`config.mk`:
```
export PLATFORM = ihp-sg13g2
export DESIGN_NAME = irq_ctrl
export DESIGN_NICKNAME = d
export VERILOG_FILES = /design/src/rtl/irq_ctrl.sv
export SDC_FILE = /design/constraint.sdc
export NUM_CORES = 1
export LEC_CHECK = 0
export ABC_AREA = 0
export BUFFER_PORTS_ARGS = -buffer_cell sg13g2_buf_2
export CAP_MARGIN = 0
export CELL_PAD_IN_SITES_DETAIL_PLACEMENT = 0
export CELL_PAD_IN_SITES_GLOBAL_PLACEMENT = 1
export CORE_ASPECT_RATIO = 0.75
export CORE_MARGIN = 20
export CORE_UTILIZATION = 33
export DETAILED_ROUTE_END_ITERATION = 12
export HOLD_SLACK_MARGIN = 0.15
export PLACE_DENSITY = 0.89
export SETUP_SLACK_MARGIN = 0.1
export SLEW_MARGIN = 20
export SYNTH_ARGS = -nofsm -noshare
export SYNTH_HDL_FRONTEND = slang
export SYNTH_SLANG_ARGS = --single-unit
```
`constraint.sdc`:
```
create_clock -name clk -period 0.9 [get_ports clk]
set_input_delay 0.135 -clock clk [delete_from_list [all_inputs] [get_ports clk]]
set_output_delay 0.135 -clock clk [all_outputs]
set_load 0.1 [all_outputs]
```
`src/rtl/irq_ctrl.sv`:
```
// Vectored interrupt controller: latches sources as pending, masks, picks the
// lowest eligible id and hands one request at a time to fetch. IRQ_LEVEL_EN selects level-sensitive sources.
module irq_ctrl #(
  parameter int          NUM_IRQ  = 4,
  parameter logic [31:0] VEC_BASE = 32'h0000_0100
) (
  input  logic               clk,
  input  logic               reset,
  input  logic [NUM_IRQ-1:0] irq_src,
  input  logic [31:0]        pc_in,
  input  logic               irq_ack,
  input  logic               irq_ret,
  input  logic               wr_en,
  input  logic [1:0]         addr,
  input  logic [31:0]        wr_data,
  output logic [31:0]        rd_data,
  output logic               irq_req,
  output logic [31:0]        irq_vector,
  output logic [31:0]        epc,
  output logic               in_handler,
  output logic [1:0]         state_dbg
);

  // Handshake: irq_req is held with a stable irq_vector until fetch pulses
  // irq_ack; the transfer completes on the first clock edge where both are high.
  typedef enum logic [1:0] {IDLE = 2'd0, REQ = 2'd1, ACTIVE = 2'd2} state_t;

  state_t             state, state_n;
  logic [NUM_IRQ-1:0] pending;
  logic [NUM_IRQ-1:0] mask;
  logic [NUM_IRQ-1:0] eligible;
  logic               gie;
  logic [3:0]         active_id;
  logic [3:0]         sel_id;
  logic               any_elig;
  logic               unused_wr;

  assign unused_wr = ^wr_data[30:NUM_IRQ];

`ifdef IRQ_LEVEL_EN
  assign pending = irq_src;
`else
  logic [NUM_IRQ-1:0] src_q;
  logic [NUM_IRQ-1:0] set_bits;
  logic [NUM_IRQ-1:0] clr_bits;

  always_comb begin
    set_bits = irq_src & ~src_q;
    clr_bits = '0;
    if (wr_en && addr == 2'd1) clr_bits = wr_data[NUM_IRQ-1:0];
    if (state == REQ && irq_ack) clr_bits = clr_bits | (NUM_IRQ'(1) << active_id);
  end

  // A new edge overrides a clear landing on the same bit.
  always_ff @(posedge clk) begin
    if (reset) begin
      src_q   <= '0;
      pending <= '0;
    end else begin
      src_q   <= irq_src;
      pending <= (pending & ~clr_bits) | set_bits;
    end
  end
`endif

  assign eligible = gie ? (pending & mask) : '0;
  assign any_elig = |eligible;

  always_comb begin
    sel_id = '0;
    for (int i = NUM_IRQ - 1; i >= 0; i--) begin
      if (eligible[i]) sel_id = 4'(i);
    end
  end

  always_ff @(posedge clk) begin
    if (reset) state <= IDLE;
    else       state <= state_n;
  end

  always_comb begin
    state_n = state;
    case (state)
      IDLE:    if (any_elig) state_n = REQ;
      REQ:     if (irq_ack)  state_n = ACTIVE;
      ACTIVE:  if (irq_ret)  state_n = IDLE;
      default: state_n = IDLE;
    endcase
  end

  always_ff @(posedge clk) begin
    if (reset) begin
      mask       <= '0;
      gie        <= 1'b0;
      active_id  <= '0;
      irq_vector <= '0;
      epc        <= '0;
    end else begin
      if (wr_en && addr == 2'd0) begin
        mask <= wr_data[NUM_IRQ-1:0];
        gie  <= wr_data[31];
      end
      // Id and vector are captured once on entry so they stay stable in REQ.
      if (state == IDLE && any_elig) begin
        active_id  <= sel_id;
        irq_vector <= VEC_BASE + {26'd0, sel_id, 2'b00};
      end
      if (state == REQ && irq_ack) epc <= pc_in;
    end
  end

  assign irq_req    = (state == REQ);
  assign in_handler = (state == ACTIVE);
  assign state_dbg  = state;

  always_comb begin
    rd_data = '0;
    case (addr)
      2'd0: begin
        rd_data[NUM_IRQ-1:0] = mask;
        rd_data[31]          = gie;
      end
      2'd1: rd_data[NUM_IRQ-1:0] = pending;
      2'd2: begin
        rd_data[31]  = in_handler;
        rd_data[3:0] = active_id;
      end
      default: rd_data = '0;
    endcase
  end

endmodule

```
==> results.json, run 1 <==
{
  "dr_wl_metal3_um": 5170,
  "ff_latch_area_um2": 2460,
  "chipHeight_um": 143,
  "synth.largest_area_cell": "dfrbpq_1",
  "pin_count_of_the_biggest_net_entering_global_routing": 9,
  "max_cap_violations": 0,
  "clk_path_buf_depth": 2,
  "post-layout-total-power_mw": 4.89,
  "clock_power_share_pct": 18.6,
  "fp.dieW_um": 178,
  "clockRootBuffer": "buf_4",
  "violations_in_the_final_reports": "negative setup slack",
  "via_count": 2392,
  "fin_nets": 615,
  "clock_latency_ns": 0.23,
  "wl_metal2_um": 8040,
  "fmax_ghz": 1.00,
  "post-route-period-util_pct": 111,
  "first_pass_grt_wire_length_um": 18700,
  "powerDensity_nw_per_um2": 589,
  "whs_endpoint": "epc[4]$_SDFFE_PP0P_",
  "setup_ws_ns": -0.0952,
  "post-synth-top-area-fraction_pct": 52.1,
  "timing_worst_slew_pin_value_ns": 0.228,
  "start_kind": "flip-flop",
  "critical_path.slowest_cell": "dfrbpq_2",
  "gp_routability_congestion": 0.516,
  "wire_per_inst_um": 24.4,
  "num-fill-cells": 696,
  "ys_ff_latch": 50,
  "placed_cell_area_um2": 6270,
  "worst-r2r-cell-count": 7,
  "antenna-diode-count": 0,
  "post_route_cells_drive_above_1_share_pct": 41.5,
  "drc_errors": 0,
  "crit_path_max_incr_delay_ns": 0.19,
  "fp.dieArea_um2": 25500,
  "clock-sinks": 50,
  "worst_setup_hold_path_clk_slew_ns": 0.05,
  "switching_power_total_mw": 1.20,
  "coreArea_um2": 13500,
  "area_growth_syn_to_layout_pct": 76.4,
  "synth.cell_area_um2": 4700,
  "finalHoldViolations": 0,
  "detail_route.vias_per_cell": 4.40,
  "number_of_violations_reported_at_the_end_of_detailed_routing_iteration_0": 85,
  "cts.htree.levels": 3,
  "port_buffers": 91,
  "holdPathStages": 3,
  "crit_required_ns": 0.76,
  "drt-total-wl_um": 13300,
  "fin_crit_period_ns": 0.995,
  "tritoncts_clock_tree": "built",
  "maximum_ir_drop_on_the_vdd_rail_mv": 10.4,
  "yosys_warnings": 1,
  "path_max_fanout": 2,
  "post_synth.cell_area_avg_um2": 15.7,
  "synth_top_flop_cell": "dfrbpq_1",
  "finalClockSkew_ns": 0.00467,
  "synthesis.instances": 300,
  "place.detailed.hpwl_um": 9490,
  "rsz_0062_raised_after_global_routing": "true",
  "multi_input_area_um2": 1880,
  "critical_path.endpoint_type": "primary output",
  "drv_fanout": 0,
  "p_comb_share_pct": 19.1,
  "grt_remaining_overflow": 0,
  "relative_slew_slack_pct": 90.9,
  "worstHoldPathType": "input pin to flip-flop",
  "placement_rows": 26,
  "timing_max_transition_violations_final": 0,
  "final-setup-viol-count": 41,
  "taps": 0,
  "via_count_of_the_first_global_routing_pass": 2585,
  "layout.cell_area.non_filler_um2": 8300,
  "seq_area_frac_synth_pct": 52.1,
  "leading_cell_types_by_total_area_after_synthesis": "dfrbpq_1 (52%), nand2_1 (11%), buf_1 (9.9%)",
  "critical_path_class": "flip-flop to primary output",
  "io_pins": 175,
  "crit-reg2reg-capture": "epc[25]$_SDFFE_PP0P_",
  "hold_path.startpoint": "reset",
  "critical_path_arrival_ns": 0.86,
  "cts_made_buffers": 9,
  "worst_r2r_startpoint": "state_dbg[0]$_SDFFE_PP0P_",
  "synth_common_cells": "nand2_1 (74), buf_1 (64), dfrbpq_1 (50), a21oi_1 (42), nor2b_1 (13)",
  "netSwitchingFraction_pct": 24.5,
  "grtUsageTotal_pct": 6.67,
  "post_synth_cell_types": 25,
  "run_status": "finished with violations",
  "leakage_nw": 401,
  "yosys.cell_count.top_type": "nand2_1",
  "setup.reg_to_reg.worst_slack_ns": -0.09,
  "metal4WireLength_um": 82,
  "firstDrtPassIters": 4,
  "antenna_found_initial": 0,
  "initial_utilization_pct": 34.9,
  "cell_internal_power_mw": 3.69,
  "antenna_violating_nets_post_route": 0,
  "seqPwrFrac_pct": 62.3,
  "crit_path_cell_trace": "and2_1 -> a21oi_2 -> o21ai_1 -> buf_2 -> buf_16"
}
-- worst max-delay path: cells and delay by family, from the launching register on --
kind / cells / cell delay, ns
AOI/OAI and AO/OA: 2 / 0.13
buffers and inverters: 2 / 0.21
DFF: 1 / 0.19
and+or+nand+nor: 1 / 0.10
-- sequential cells by signal, summed over array words and instances, names as in the netlist --
signal	cells
pending	4
mask	4
state_dbg	2
irq_vector	3
src_q	4
gie	1
epc	32
-- placed cells by master (no fill, tap or decap) --
cell type      synthesis  routed
buf_2                  1      62
tielo                  1      56
tiehi                  1      50
dfrbpq_1              50      44
dlygate4sd3_1          0      44
nand2_2                0      41
buf_4                  0      41
a21oi_2                0      35
nand2_1               74      33
buf_1                 64      25
buf_8                  1      18
buf_16                 4      14
inv_1                  6      12
nor2b_1               13      12
nand2b_1               9       9
a21oi_1               42       7
mux2_1                 6       6
dfrbpq_2               0       6
nand3_1                5       5
a221oi_1               4       4
o21ai_1                3       3
nor2_2                 0       3
nor2b_2                1       2
and2_1                 3       2
nand3b_1               2       2
nor3_2                 2       2
a21o_1                 2       2
inv_2                  1       1
and2_2                 0       1
a22oi_1                1       1
nor3_1                 1       1
-- metal layers --
| layer | global-route usage (%) | vias to the layer above | part of all wire [%] |
|---|---|---|---|
| Metal4 | 0 | 0 | 0.62 |
| Metal5 | 0 | - | 0 |
| Metal2 | 17.9 | 1052 | 61 |
| Metal1 | - | 1330 | - |
| Metal3 | 9.81 | 10 | 39 |
-- cell families (layout without fill, tap and decap cells) --
kind of cell,after synthesis,after routing,share of synthesized area (%)
AND/OR/NAND/NOR,113,113,19.4
buffers and inverters,77,217,15.3
AO/OA/AOI/OAI,52,52,10.7
flip-flops,50,50,52.1
multiplexers,6,6,2.31
other,2,106,0.309
-- how the worst max path moves through the flow --
stage                                      to                      start  slack (ns)
after global routing               rd_data[0]      pending[0]$_SDFF_PP0_       -0.17
after CTS                          rd_data[0]      pending[0]$_SDFF_PP0_       -0.12
after detailed placement  epc[9]$_SDFFE_PP0P_  state_dbg[1]$_SDFFE_PP0P_       -0.06
after floorplan                   rd_data[31]  state_dbg[1]$_SDFFE_PP0P_       -0.55
final                              rd_data[0]      pending[0]$_SDFF_PP0_        -0.1
after global placement    epc[7]$_SDFFE_PP0P_  state_dbg[1]$_SDFFE_PP0P_       0.005
-- repair_timing --
item                                   4_1_cts  5_1_grt
endpoints found under the hold margin       42        1
gates resized for setup                    111       30
setup buffers                               18        6
hold buffers                                43        1
setup endpoints to repair                   68       63
pin swaps                                   14       11
-- area by class of cell --
type / instances / area share, %
tie cells: 106 / 9.27
multi-input cells: 171 / 22.6
repair buffers: 195 / 36.0
flip-flops and latches: 50 / 29.7
clock buffers: 9 / 1.57
inverters: 7 / 0.481
clock inverters: 6 / 0.394
-- power by group through the flow --
stage / sequential [mW] / combinational, mW / clock (mW)
3_3_place_gp: 3.09 / 0.743 / 0
6_report: 3.04 / 0.934 / 0.910
2_1_floorplan: 3.09 / 0.638 / 0
4_1_cts: 3.04 / 0.899 / 0.955
5_1_grt: 3.04 / 0.976 / 1.02
3_5_place_dp: 3.09 / 0.747 / 0
-- per-stage QoR --
| step | setup slack (ns) | hold slack, ns | util [%] | TNS, ns | cells |
|---|---|---|---|---|---|
| after floorplan | -0.546 | 0.194 | - | -18.07 | 404 |
| after global routing | -0.175 | 0.188 | 61.5 | -5.02 | 544 |
| final | -0.0952 | 0.201 | 61.5 | -2.79 | 544 |
| after global placement | 0.00543 | 0.283 | 46.5 | 0 | 461 |
| after CTS | -0.118 | 0.152 | 59.6 | -1.01 | 537 |
| after detailed placement | -0.0625 | 0.285 | 46.5 | -0.307 | 461 |
Power figures use the tool's default switching activity.
==> run 2: changes to the inputs <==
Settings changed: GPL_ROUTABILITY_DRIVEN from default to 0, REMOVE_ABC_BUFFERS from default to 1.
==> results.json, run 2 (same netlist as run 1, synthesis figures left out) <==
{
  "pin_count_of_the_biggest_net_entering_global_routing": 9,
  "largest_reg_flops": 32,
  "initial_utilization_pct": 34.9,
  "relative_slew_slack_pct": 90.4,
  "setup.reg_to_reg.worst_slack_ns": -0.12,
  "port_buffers": 91,
  "crit_path_max_incr_delay_ns": 0.20,
  "setup_ws_ns": -0.134,
  "hold_path.startpoint": "reset",
  "worst-r2r-cell-count": 6,
  "layout_common_cells": "buf_2 (58), tielo (56), tiehi (50)",
  "clk_path_buf_depth": 2,
  "holdPathStages": 3,
  "critical_path.slowest_cell": "o21ai_1",
  "wire_per_inst_um": 25.2,
  "fp.dieArea_um2": 25500,
  "tritoncts_clock_tree": "built",
  "antenna_found_initial": 0,
  "fin_crit_period_ns": 1.03,
  "leakage_nw": 407,
  "fin_nets": 610,
  "cts_made_buffers": 9,
  "largest-register": "epc",
  "crit-reg2reg-capture": "pending[1]$_SDFF_PP0_",
  "crit_path_cell_trace": "and2_1 -> a21oi_2 -> o21ai_1 -> buf_16",
  "clockRootBuffer": "buf_4",
  "worst_setup_hold_path_clk_slew_ns": 0.05,
  "violations_in_the_final_reports": "negative setup slack",
  "drc_errors": 0,
  "finalHoldViolations": 0,
  "grtUsageTotal_pct": 6.73,
  "seqPwrFrac_pct": 62.7,
  "critical_path_class": "flip-flop to primary output",
  "final_cell_count_no_fill": 539,
  "maximum_ir_drop_on_the_vdd_rail_mv": 25.8,
  "wl_metal2_um": 8130,
  "layout.cell_area.non_filler_um2": 8280,
  "max_cap_violations": 0,
  "clock-sinks": 50,
  "crit_required_ns": 0.76,
  "area_growth_syn_to_layout_pct": 75.9,
  "place.detailed.hpwl_um": 9860,
  "path_max_fanout": 2,
  "dr_wl_metal3_um": 5300,
  "taps": 0,
  "post_route_cells_drive_above_1_share_pct": 40.6,
  "clock_latency_ns": 0.23,
  "run_status": "finished with violations",
  "post-route-period-util_pct": 115,
  "rsz_0062_raised_after_global_routing": "true",
  "most_common_cell_after_layout_fill_and_taps_aside": "buf_2",
  "placedCellCount": 462,
  "worstHoldPathType": "input pin to flip-flop",
  "fp.dieW_um": 178,
  "number_of_violations_reported_at_the_end_of_detailed_routing_iteration_0": 134,
  "netSwitchingFraction_pct": 24.2,
  "detail_route.vias_per_cell": 4.50,
  "final-setup-viol-count": 44,
  "antenna-diode-count": 0,
  "antenna_violating_nets_post_route": 0,
  "start_kind": "flip-flop",
  "fmax_ghz": 0.967,
  "via_count": 2427,
  "clock_power_share_pct": 18.3,
  "cts.htree.levels": 3,
  "timing_worst_slew_pin_value_ns": 0.242,
  "cell_internal_power_mw": 3.69,
  "powerDensity_nw_per_um2": 587,
  "metal4WireLength_um": 150,
  "drt-total-wl_um": 13600,
  "whs_endpoint": "src_q[1]$_SDFF_PP0_",
  "worst_r2r_startpoint": "state_dbg[0]$_SDFFE_PP0P_",
  "first_pass_grt_wire_length_um": 18600,
  "placement_rows": 26,
  "grt_remaining_overflow": 0,
  "via_count_of_the_first_global_routing_pass": 2563,
  "switching_power_total_mw": 1.18,
  "io_pins": 175,
  "worst_setup_path_startpoint": "pending[1]$_SDFF_PP0_",
  "drv_fanout": 0,
  "timing_max_transition_violations_final": 0,
  "coreArea_um2": 13500,
  "chipHeight_um": 143,
  "firstDrtPassIters": 4,
  "placed_cell_area_um2": 6140,
  "critical_path.endpoint_type": "primary output",
  "p_comb_share_pct": 19.0,
  "critical_path_arrival_ns": 0.90,
  "finalClockSkew_ns": 0.00288
}
run 2: cell count changes in the layout (fill, tap and decap cells not counted), sizes merged:
cell / before / now
dlygate4sd3: 44 / 45
buf: 160 / 154
run 2: timing repair:
item	4_1_cts	5_1_grt
hold buffers	43	2
setup buffers	8	9
gates resized for setup	74	100
endpoints found under the setup margin	74	67
hold endpoints to repair	41	3
pin swaps	8	49
run 2: worst max-delay path by stage:
stage	end	slack [ns]	cells past startpoint
after global placement	pending[1]$_SDFF_PP0_	-0.0003	5
after detailed placement	epc[5]$_SDFFE_PP0P_	-0.07	6
final	rd_data[1]	-0.13	4
after CTS	rd_data[1]	-0.16	4
after global routing	rd_data[1]	-0.20	4
after floorplan	rd_data[31]	-1.36	3
run 2: worst max-delay path, delay by kind of cell, from the launching register on:
kind | cells | cell delay (ns)
buffers and inverters | 1 | 0.15
AO/OA/AOI/OAI | 2 | 0.23
flip-flops | 1 | 0.19
AND/OR/NAND/NOR | 1 | 0.09
run 2: cell type report:
class / count / area, um^2
fill: 691 / 5220
timing repair buffer: 190 / 2980
sequential: 50 / 2460
multi-input combinational: 171 / 1870
tie: 106 / 769
clock buffer: 9 / 131
inverter: 7 / 39.9
clock inverter: 6 / 32.7
run 2: metrics by stage:
stage          setup WS (ns)  hold slack (ns)  total power [mW]    TNS, ns  util [%]
4_1_cts               -0.159            0.154              4.87     -0.783      55.6
6_report              -0.134            0.174              4.86      -3.81      61.3
3_5_place_dp         -0.0662            0.284              3.82     -0.674      45.5
2_1_floorplan          -1.36            0.188              3.65     -35.85         -
5_1_grt               -0.203            0.180              5.03      -6.03      61.3
3_3_place_gp       -0.000343            0.274              3.82  -0.000343      45.5
run 2: power by group through the flow:
stage               logic, mW  registers (mW)  clock network, mW
global placement        0.732            3.09                  0
floorplan               0.560            3.09                  0
CTS                     0.870            3.04              0.951
detailed placement      0.736            3.09                  0
global route            0.967            3.04               1.02
finish                  0.925            3.05              0.887
run 2: layer usage:
metal   up-vias  share of wire [%]  track usage, %
Metal5        -              0.015               0
Metal4        2                1.1               0
Metal3       37                 39            9.89
Metal2     1066                 60            18.1
Metal1     1322                  -               -
